$ cat src/rtl/cnu_min_finder.sv
// Serial check-node min-sum core: reduces one row of sign-magnitude V2C messages
// to {min1, min2, min1 index, sign product}. Offset-min-sum enabled by CNU_OFFSET_EN.
module cnu_min_finder #(
    parameter int nob     = 4,
    parameter int MAX_DEG = 19,
    parameter int IDX_W   = 5,
    parameter int OFFSET  = 1
) (
    input  logic             clk,
    input  logic             rst,
    input  logic             in_valid,
    input  logic [nob:0]     in_msg,
    input  logic             in_last,
    output logic             in_ready,
    output logic             out_valid,
    input  logic             out_ready,
    output logic [nob-1:0]   out_min1,
    output logic [nob-1:0]   out_min2,
    output logic [IDX_W-1:0] out_idx,
    output logic             out_sign,
    output logic             out_err
);

    localparam logic [nob-1:0] MAG_MAX = {nob{1'b1}};
    localparam logic [IDX_W-1:0] LAST_POS = IDX_W'(MAX_DEG - 1);

`ifdef CNU_OFFSET_EN
    localparam bit OFF_ON = 1'b1;
`else
    localparam bit OFF_ON = 1'b0;
`endif
    localparam int OFF_AMT = OFF_ON ? OFFSET : 0;

    typedef enum logic {IDLE, ACCUM} state_t;

    state_t           state;
    logic [nob-1:0]   min1;
    logic [nob-1:0]   min2;
    logic [IDX_W-1:0] idx;
    logic [IDX_W-1:0] pos;
    logic             sgn;

    logic             s;
    logic [nob-1:0]   m;
    logic             accept;
    logic             row_end;
    logic [nob-1:0]   n_min1;
    logic [nob-1:0]   n_min2;
    logic [IDX_W-1:0] n_idx;
    logic             n_sgn;

    // Handshake: a message moves on in_valid && in_ready, a result on
    // out_valid && out_ready; in_ready never looks at in_valid.
    assign in_ready = !out_valid || out_ready;
    assign accept   = in_valid && in_ready;

    // The -2^nob pattern (negative zero) saturates to the largest magnitude.
    assign s = in_msg[nob];
    assign m = (s && (in_msg[nob-1:0] == '0)) ? MAG_MAX : in_msg[nob-1:0];

    assign row_end = accept && (in_last || (pos == LAST_POS));

    function automatic logic [nob-1:0] off_min(input logic [nob-1:0] v);
        if (int'(v) > OFF_AMT) return v - nob'(OFF_AMT);
        else return '0;
    endfunction

    always_comb begin
        n_min1 = min1;
        n_min2 = min2;
        n_idx  = idx;
        n_sgn  = sgn ^ s;
        if (state == IDLE) begin
            n_min1 = m;
            n_min2 = MAG_MAX;
            n_idx  = '0;
            n_sgn  = s;
        end else if (m < min1) begin
            n_min2 = min1;
            n_min1 = m;
            n_idx  = pos;
        end else if (m < min2) begin
            n_min2 = m;
        end
    end

    always_ff @(posedge clk or posedge rst) begin
        if (rst) begin
            state     <= IDLE;
            min1      <= '0;
            min2      <= '0;
            idx       <= '0;
            pos       <= '0;
            sgn       <= 1'b0;
            out_valid <= 1'b0;
            out_min1  <= '0;
            out_min2  <= '0;
            out_idx   <= '0;
            out_sign  <= 1'b0;
            out_err   <= 1'b0;
        end else begin
            if (out_valid && out_ready) out_valid <= 1'b0;
            if (accept) begin
                if (row_end) begin
                    out_min1  <= off_min(n_min1);
                    out_min2  <= off_min(n_min2);
                    out_idx   <= n_idx;
                    out_sign  <= n_sgn;
                    out_err   <= !in_last;
                    out_valid <= 1'b1;
                    state     <= IDLE;
                    pos       <= '0;
                end else begin
                    min1  <= n_min1;
                    min2  <= n_min2;
                    idx   <= n_idx;
                    sgn   <= n_sgn;
                    pos   <= pos + 1'b1;
                    state <= ACCUM;
                end
            end
        end
    end

endmodule

$ cat config.mk
export PLATFORM = ihp-sg13g2
export DESIGN_NAME = cnu_min_finder
export DESIGN_NICKNAME = d
export VERILOG_FILES = /design/src/rtl/cnu_min_finder.sv
export SDC_FILE = /design/constraint.sdc
export NUM_CORES = 1
export LEC_CHECK = 0
export ABC_AREA = 1
export BUFFER_PORTS_ARGS = -buffer_cell sg13g2_buf_2
export CAP_MARGIN = 20
export CORE_MARGIN = 20
export CORE_UTILIZATION = 52
export DETAILED_ROUTE_END_ITERATION = 10
export HOLD_SLACK_MARGIN = 0.1
export PLACE_DENSITY_LB_ADDON = 0.12
export SLEW_MARGIN = 0
export SYNTH_ARGS = -nofsm -noshare
export SYNTH_HDL_FRONTEND = slang
export SYNTH_SLANG_ARGS = --single-unit
$ cat constraint.sdc
create_clock -name clk -period 1 [get_ports clk]
set_input_delay 0.15 -clock clk [delete_from_list [all_inputs] [get_ports clk]]
set_output_delay 0.15 -clock clk [all_outputs]
set_load 0.02 [all_outputs]
==> results.txt, run 1 <==
Setup Viol. Count Final = 23
critical path's slowest cell = dfrbpq_1
Net count, final = 330
area of the die = 0.01472 sq mm
dpl cell area = 0.004039 sq mm
CP max FO = 7
DR WL/cell = 19.74 um
Lkg Pwr = 132.8 nW
Reg clk slew, reported paths = 0.04 ns
Least-Margin Pin Slew = 0.2332 ns
layout cell share with drive strength beyond 1 = 31.38%
relative slew slack = 90.70%
number of antenna diodes = 0
dpl hpwl = 4.703 mm
Net Count, Synth = 244
initial drt markers = 81
Vias/cell = 5.425
Largest stage delay, worst path = 0.18 ns
buffers and inverters on the worst path = 2
PwrDens = 1063 mW/mm^2
vias in the first global route = 1771
Distinct cells, synth = 23
setup ws final = -0.05809 ns
Final Hold Violating Endpoints = 0
core area = 0.006133 sq mm
max-fanout violation count = 0
first-pass GRT wire length = 10.28 mm
H-tree levels = 3
TritonCTS Buffers = 9
Syn. warnings = 1
VDD IR max = 0.01532 V
Final Max Tran Viols = 0
chip width = 121.3 um
drc violations = 0
fmax = 0.9451 GHz
Final Cell Area = 0.004538 sq mm
final-layout fill cell count = 278
clock root buffer master = buf_4
cells after synthesis = 234
clk sinks = 36
CP cell instances = inv_2, nor3_2, nand3_1, a21oi_2, nor2_2, buf_2, nor2_1, a21oi_1
CP top delay family = simple AND/OR/NAND/NOR gates
First-pass DRT Iterations = 4
row count = 20
post-synthesis sequential area ratio = 51.29%
Worst Hold Class = in -> reg
Setup Skew = 0.008558 ns
crit path time final = 1.058 ns
Clk Latency, worst-skew pair = 0.23 ns
total routed wirelength = 6.417 mm
post-route antenna net violation count = 0
final core occ = 73.99%
critical path startpoint category = flip-flop
crit path kind = reg -> reg
hold slack final = 0.1708 ns
Die Span Y = 121.3 um
post-route clock period utilization = 105.8%
WP data arrival = 1.17 ns
antenna violations before repair = 0
syn_area_per_cell = 14.69 sq um
Mapped Area = 0.003438 sq mm
largest net degree at the start of global routing = 9
required time of the critical path = 1.11 ns
area grow syn2layout = 31.98%
routability cong. = 0.4836
n_taps = 0
max-cap viol count = 0
Starting Density = 56.07%
Port Buffers = 26
Setup WS pre-CTS = -0.2835 ns
unrepaired setup endpoints after global routing = yes
Synth Register Bits = 36
Critical Path End Type = flip-flop
clk buf depth = 2
I/O pin count = 27
Overflow after GRT = 0
CTS tree = built
outcome = finished with violations
failing checks = setup timing
Vias = 1763
Synth Flop Type = dfrbpq_1
GRT Overall Usage = 6.412%
## final timing paths
kind,slack [ns],to,start,cells past startpoint
worst max-delay path,-0.06,idx[0],pos[4],8
worst min-delay path,0.17,pos[4],in_last,4
worst max register to register,-0.06,idx[0],pos[4],8
worst min register to register,0.30,out_min1[1],out_min1[1],2
max in group asynchronous,0.56,sgn,rst,4
min in group asynchronous,0.24,idx[1],rst,3
## worst min-delay path: stages
cell	delay [ns]
buf_2	0.06
inv_1	0.05
nand3_1	0.05
a221oi_1	0.05
## through the flow
stage,setup TNS (ns),total power [W],std cells
5_1_grt,-3.157,0.005102,325
6_report,-0.4012,0.004826,325
3_5_place_dp,-5.818,0.003970,304
4_1_cts,-0.0001711,0.004749,322
2_1_floorplan,-2.111,0.003502,234
3_3_place_gp,-5.816,0.003951,304
## cell type report
| cell class | count | area, sq um | area share [%] |
|---|---|---|---|
| clock buffers | 12 | 152.4 | 3.359 |
| clock inverters | 4 | 21.77 | 0.4798 |
| multi-input cells | 168 | 1568 | 34.55 |
| inverters | 24 | 145.2 | 3.199 |
| repair buffers | 81 | 881.8 | 19.43 |
| flip-flops and latches | 36 | 1769 | 38.98 |
## cell usage after synthesis (all sizes together) (3+ instances only)
cell type | n | area share, %
nor2 | 23 | 5.3
nand3 | 25 | 6.6
mux2 | 3 | 1.6
nand2b | 8 | 2.4
buf | 6 | 2.2
nor3 | 4 | 1.1
dfrbpq | 36 | 51
nand2 | 72 | 16
a21oi | 24 | 6.6
inv | 24 | 3.9
## power breakdown
group | total [W] | internal, W | switching (W)
Combinational | 0.00141 | 0.000623 | 0.000785
Sequential | 0.00270 | 0.00253 | 0.000169
Clock | 0.000716 | 0.000375 | 0.000341
## cells in the final DEF (no fill, tap or decap)
master         instances
nand2_1               52
buf_1                 39
dfrbpq_1              33
buf_2                 31
nand3_1               25
inv_1                 22
nand2_2               20
nor2_1                16
a21oi_1               16
buf_4                 12
a21oi_2                8
buf_8                  8
nor2_2                 7
nand2b_1               6
inv_2                  5
nor3_1                 3
mux2_1                 3
dfrbpq_2               3
o21ai_1                2
xnor2_1                2
nor2b_2                2
nand2b_2               2
buf_16                 2
nor3_2                 1
xor2_1                 1
and2_1                 1
a221oi_1               1
inv_4                  1
dlygate4sd3_1          1
## kinds of logic (layout without fill, tap and decap cells)
kind of cell / after synthesis / in the layout / share of synthesized area (%)
and+or+nand+nor: 135 / 135 / 32.19
DFF: 36 / 36 / 51.29
xor gates and xnor gates: 3 / 3 / 1.266
AOI/OAI and AO/OA: 27 / 27 / 7.599
muxes: 3 / 3 / 1.583
buffers and inverters: 30 / 121 / 6.069
## registers in the layout, summed over array words and instances, names as in the netlist
signal,cells
min2,4
idx,5
out_min1,4
out_sign,1
min1,4
state,1
out_min2,4
out_err,1
sgn,1
out_idx,5
out_valid,1
pos,5
## per-layer routing
layer / track usage, % / vias up / routed length, um
Metal4: 0 / 0 / 163
Metal3: 9.596 / 35 / 2477
Metal2: 16.96 / 772 / 3777
Metal5: 0 / - / 0
Metal1: - / 956 / -
## what timing repair did
item | in CTS | in global routing
setup buffers | 1 | 3
hold buffers | 1 | 0
hold endpoints to repair | 1 | 0
pin swaps | 5 | 17
gates resized for setup | 17 | 27
setup endpoints to repair | 18 | 29
(Power assumes the default switching activity.)
==> inputs of run 2 (changes only) <==
CORE_UTILIZATION = 35   (was 52)
clock period = 1.2 ns   (was 1 ns; I/O delays follow)
==> run 2 against run 1 <==
Effect of this change:
- the run now ends clean
- critical path depth unchanged
- cell area down 9.0%
- sequential share of layout area up 3.7 points
- clock power down 20%
- clock-buffer cell count down 3
- wire length down 3.7%
- setup slack better by 0.12 ns
- total power down 20%
- global-route usage down 1.7 points
- critical path type is now in -> reg
- critical endpoint is now sgn
- largest cell class unchanged
==> results.txt, run 2 (same netlist as run 1, synthesis figures left out) <==
H-tree levels = 3 (unchanged)
chip width = 139.1 um (+15%)
commonest non-fill, non-tap cell in the layout = nand2_1
VDD IR max = 0.01344 V (-12%)
net switching power = 0.001006 W (-22%)
Vias/cell = 5.414 (-0.19%)
Critical Path End Type = flip-flop
dpl cell area = 0.003948 sq mm (-2.2%)
number of antenna diodes = 0 (unchanged)
antenna violations before repair = 0 (unchanged)
Overflow after GRT = 0 (unchanged)
Starting Density = 36.80% (-19 points)
post-route clock period utilization = 94.53%
Port Buffers = 26 (unchanged)
unrepaired setup endpoints after global routing = no
first-pass GRT wire length = 9.979 mm (-2.9%)
post-route antenna net violation count = 0 (unchanged)
Finished Layout Cells = 304 (-6.5%)
final-layout fill cell count = 606 (+120%)
initial drt markers = 51 (-37%)
Post-CTS Setup Repair Bufs = 0 (-1)
vias in the first global route = 1718 (-3.0%)
critical path startpoint category = primary input
clock root buffer master = buf_4
hold_sp = out_ready
row count = 25 (+25%)
RR Startpoint = pos[4]
Sw Ratio = 26.19% (-0.64 points)
Metal3 Wirelength = 2.807 mm (+13%)
setup ws final = 0.06563 ns (+0.1237 ns)
max-fanout violation count = 0 (unchanged)
Lkg Pwr = 340.6 nW (+160%)
area of the die = 0.01935 sq mm (+31%)
CTS tree = built
P_int = 0.002833 W (-20%)
CP top delay family = buffers and inverters
Largest stage delay, worst path = 0.36 ns (+0.18 ns)
Comb power frac = 26.4% (-2.8 points)
Clk Latency, worst-skew pair = 0.23 ns (about the same)
most used cell, CP = buf_2
clock power share = 14.9% (about the same)
max-cap viol count = 0 (unchanged)
Sequential cell area = 0.001764 sq mm (-0.31%)
area grow syn2layout = 20.16%
Die Span Y = 139.1 um (+15%)
Reg clk slew, reported paths = 0.04 ns (about the same)
core area = 0.009344 sq mm (+52%)
relative slew slack = 91.18% (+0.48 points)
First-pass DRT Iterations = 4 (unchanged)
routability cong. = 0.4862 (+0.54%)
largest registers = idx (5), out_idx (5), pos (5)
multi-input logic area = 0.001466 sq mm (-6.5%)
Worst Hold Class = in -> reg
critical path's slowest cell = dlygate4sd3_1
crit path kind = in -> reg
n_taps = 0 (unchanged)
clk buf depth = 2 (unchanged)
most frequent cells in the layout = nand2_1, dfrbpq_1, buf_2
Sequential Power Share = 58.6% (+2.6 points)
CP cell instances = dlygate4sd3_1, buf_2, inv_1, a21oi_1, nor2_2, buf_2, buf_4, mux2_1
DR WL/cell = 20.33 um (+3.0%)
Metal2 Wirelength = 3.325 mm (-12%)
drc violations = 0 (unchanged)
Vias = 1646 (-6.6%)
Setup Skew = 0.006109 ns (-0.002450 ns)
fmax = 0.8815 GHz
I/O pin count = 27 (unchanged)
Net count, final = 312 (-5.5%)
clk sinks = 36 (unchanged)
routed wl Metal4 = 47 um (-71%)
required time of the critical path = 1.32 ns (+0.21 ns)
TritonCTS Buffers = 9 (unchanged)
PwrDens = 929.2 mW/mm^2 (-13%)
WP data arrival = 1.25 ns (+0.08 ns)
Final Hold Violating Endpoints = 0 (unchanged)
largest net degree at the start of global routing = 9 (unchanged)
placed insts = 290 (-4.6%)
crit path time final = 1.134 ns
GRT Overall Usage = 4.673% (-1.7 points)
CP max FO = 3 (-4)
Final Max Tran Viols = 0 (unchanged)
buffers and inverters on the worst path = 5 (+3)
dpl hpwl = 4.840 mm (+2.9%)
critical path launch point = in_last
total routed wirelength = 6.180 mm (-3.7%)
Least-Margin Pin Slew = 0.2211 ns (-0.01206 ns)
Final Cell Area = 0.004131 sq mm (-9.0%)
hold slack final = 0.2358 ns (+0.06502 ns)
outcome = completed
Setup WS pre-CTS = -0.1220 ns (+0.1615 ns)
Setup Viol. Count Final = 0 (-100%)
layout cell share with drive strength beyond 1 = 21.38% (-10 points)
[run 2: layer usage]
| layer | vias up | share of wire [%] | GRT usage [%] |
|---|---|---|---|
| Metal4 | 0 | 0.76 | 0 |
| Metal2 | 726 | 54 | 11.35 |
| Metal3 | 8 | 45 | 7.761 |
| Metal5 | - | 0 | 0 |
| Metal1 | 912 | - | - |
[run 2: power by group through the flow]
stage	sequential, W	clock, W	combinational, W
after detailed placement	0.00227	0	0.00102
after global routing	0.00228	0.000638	0.00114
final	0.00225	0.000572	0.00102
after floorplan	0.00233	0	0.000579
after CTS	0.00226	0.000595	0.00103
after global placement	0.00228	0	0.00102
[run 2: worst paths after layout]
| kind | end | slack, ns | cells past startpoint |
|---|---|---|---|
| worst max-delay path | sgn | 0.07 | 8 |
| max in group asynchronous | min2[1] | 0.58 | 4 |
| worst min register to register | out_min2[2] | 0.30 | 2 |
| worst min-delay path | out_valid | 0.24 | 4 |
| min in group asynchronous | out_idx[4] | 0.31 | 2 |
| worst max register to register | out_min1[0] | 0.12 | 8 |
[run 2: layout make-up]
type	instances	area share, %
Sequential cell	36	42.69
Clock buffer	9	3.162
Clock inverter	4	0.5270
Inverter	24	3.206
Multi-Input combinational cell	168	35.49
Timing Repair Buffer	63	14.93
[run 2: per-stage QoR]
step	TNS (ns)	total power [W]	utilization (%)
finish	0	0.003839	44.21
global route	0	0.004056	44.21
CTS	0	0.003880	44.06
detailed placement	-2.227	0.003293	42.25
global placement	-2.518	0.003297	42.25
floorplan	0	0.002904	-
[run 2: tightest hold or removal path, cell delays in order]
cell and delay, ns:
buf_2 0.05, nand2b_1 0.07, buf_1 0.08, nand2_1 0.05
[run 2: what timing repair did]
item / CTS / global route
hold buffers: 1 / 0
endpoints found under the hold margin: 1 / 0
gates resized for setup: 0 / 2
endpoints found under the setup margin: 0 / 8
==> inputs of run 3 (changes only) <==
MAX_ROUTING_LAYER = Metal4   (was not set)
clock period = 1.39 ns   (was 1.2 ns; I/O delays follow)
==> run 3 against run 2 <==
Effect of this change:
- clock power fell by 15%
- sequential share of layout area rose by 2.1 points
- die area did not move
- register-to-register slack improved by 0.06 ns
- critical path type unchanged
- critical endpoint is now min1[0]
- largest cell class unchanged
- highest routed layer unchanged
==> results.txt, run 3 (same netlist as run 1, synthesis figures left out) <==
final core occ = 42.14% (-2.1 points)
clk sinks = 36 (unchanged)
vias in the first global route = 1723 (+0.29%)
Comb power frac = 25.3% (-1.1 points)
area grow syn2layout = 14.51%
CP max FO = 7 (+4)
Setup Skew = 0.003555 ns (-0.002554 ns)
WP data arrival = 1.34 ns (+0.09 ns)
Final Power = 0.003250 W (-15%)
outcome = completed
DR WL/cell = 21.25 um (+4.5%)
first-pass GRT wire length = 9.792 mm (-1.9%)
Post-CTS Setup Repair Bufs = 0 (unchanged)
routability cong. = 0.6094 (+25%)
required time of the critical path = 1.50 ns (+0.18 ns)
highest metal used = Metal4
Final TNS setup = 0 ns (unchanged)
Clk Latency, worst-skew pair = 0.23 ns (about the same)
most frequent cells in the layout = nand2_1, dfrbpq_1, buf_2
layout cell share with drive strength beyond 1 = 20.14% (-1.2 points)
final-layout fill cell count = 602 (-0.66%)
clock power share = 15.0% (about the same)
row count = 25 (unchanged)
total routed wirelength = 6.120 mm (-0.97%)
Starting Density = 36.80% (unchanged)
GRT Overall Usage = 6.376% (+1.7 points)
Final Max Tran Viols = 0 (unchanged)
Metal2 Wirelength = 3.242 mm (-2.5%)
Least-Margin Pin Slew = 0.2225 ns (+0.001311 ns)
fmax = 0.8130 GHz
First-pass DRT Iterations = 4 (unchanged)
Die Span Y = 139.1 um (unchanged)
Lkg Pwr = 353.2 nW (+3.7%)
unrepaired setup endpoints after global routing = no
commonest non-fill, non-tap cell in the layout = nand2_1
largest registers = idx (5), out_idx (5), pos (5)
Sequential Power Share = 59.7% (+1.1 points)
Vias/cell = 5.604 (+3.5%)
H-tree levels = 3 (unchanged)
Worst Hold Class = in -> reg
Setup Viol. Count Final = 0 (unchanged)
drc violations = 0 (unchanged)
Overflow after GRT = 0 (unchanged)
Critical Path End Type = flip-flop
Final Cell Area = 0.003937 sq mm (-4.7%)
P_int = 0.002401 W (-15%)
largest net degree at the start of global routing = 9 (unchanged)
dpl cell area = 0.003769 sq mm (-4.5%)
critical path startpoint category = primary input
PwrDens = 825.3 mW/mm^2 (-11%)
post-route clock period utilization = 88.49%
clk buf depth = 2 (unchanged)
dpl hpwl = 4.869 mm (+0.61%)
number of antenna diodes = 0 (unchanged)
Vias = 1614 (-1.9%)
Port Buffers = 26 (unchanged)
Final Hold Violating Endpoints = 0 (unchanged)
max-fanout violation count = 0 (unchanged)
chip width = 139.1 um (unchanged)
initial drt markers = 61 (+20%)
antenna violations before repair = 0 (unchanged)
max-cap viol count = 0 (unchanged)
post-route antenna net violation count = 0 (unchanged)
I/O pin count = 27 (unchanged)
relative slew slack = 91.13% (about the same)
CTS tree = built
VDD IR max = 0.01760 V (+31%)
Net count, final = 296 (-5.1%)
area of the die = 0.01935 sq mm (unchanged)
routed wl Metal4 = 58 um (+23%)
Sw Ratio = 26.09% (-0.10 points)
n_taps = 0 (unchanged)
clock root buffer master = buf_4
crit path time final = 1.230 ns
net switching power = 0.0008479 W (-16%)
crit path kind = in -> reg
TritonCTS Buffers = 9 (unchanged)
core area = 0.009344 sq mm (unchanged)
Reg clk slew, reported paths = 0.04 ns (about the same)
Metal3 Wirelength = 2.818 mm (+0.39%)
-- run 3: changes by cell type in the layout (fill, tap and decap cells not counted), sizes merged --
cell and delta:
buf -16
-- run 3: layer usage --
layer   up-vias  GRT usage (%)
Metal1      882              -
Metal2      718          11.06
Metal3       14          7.652
Metal4        0              0
Metal5        -              -
-- run 3: what timing repair did --
| item | 4_1_cts | 5_1_grt |
|---|---|---|
| endpoints found under the hold margin | 0 | 1 |
| hold buffers | 0 | 1 |
| gates resized for setup | 0 | 0 |
-- run 3: worst max-delay path, cell delays in order --
cell	delay, ns
dlygate4sd3_1	0.36
buf_2	0.08
inv_1	0.05
a21oi_1	0.13
nor2_2	0.16
buf_1	0.19
nand3_1	0.11
nand2_1	0.04
-- run 3: worst paths after layout --
kind,from,to,slack [ns],cells after the start
max,in_last,min1[0],0.16,8
min,out_ready,out_valid,0.20,3
max reg2reg,pos[4],out_err,0.18,8
min reg2reg,out_min1[2],out_min1[2],0.29,2
max in group asynchronous,rst,out_sign,0.73,4
min in group asynchronous,rst,out_idx[4],0.31,2
-- run 3: area by class of cell --
cell class	count	area (sq um)	area share, %
Timing Repair Buffer	47	422.8	10.74
Multi-Input combinational cell	168	1466	37.24
Inverter	24	132.5	3.364
Clock buffer	9	130.6	3.318
Sequential cell	36	1764	44.79
Clock inverter	4	21.77	0.5530
-- run 3: power by group through the flow --
stage	combinational, W	clock, W	sequential [W]
2_1_floorplan	0.000499	0	0.00201
3_3_place_gp	0.000834	0	0.00196
3_5_place_dp	0.000831	0	0.00196
4_1_cts	0.000838	0.000506	0.00195
5_1_grt	0.000929	0.000543	0.00197
6_report	0.000822	0.000488	0.00194
-- run 3: per-stage QoR --
step	setup slack (ns)	std cells	hold WS, ns
after floorplan	0.1791	234	0.2714
after global placement	0.0008944	274	0.2825
after detailed placement	0.01429	274	0.2868
after CTS	0.1731	287	0.1066
after global routing	0.05234	288	0.1954
final	0.1600	288	0.1986
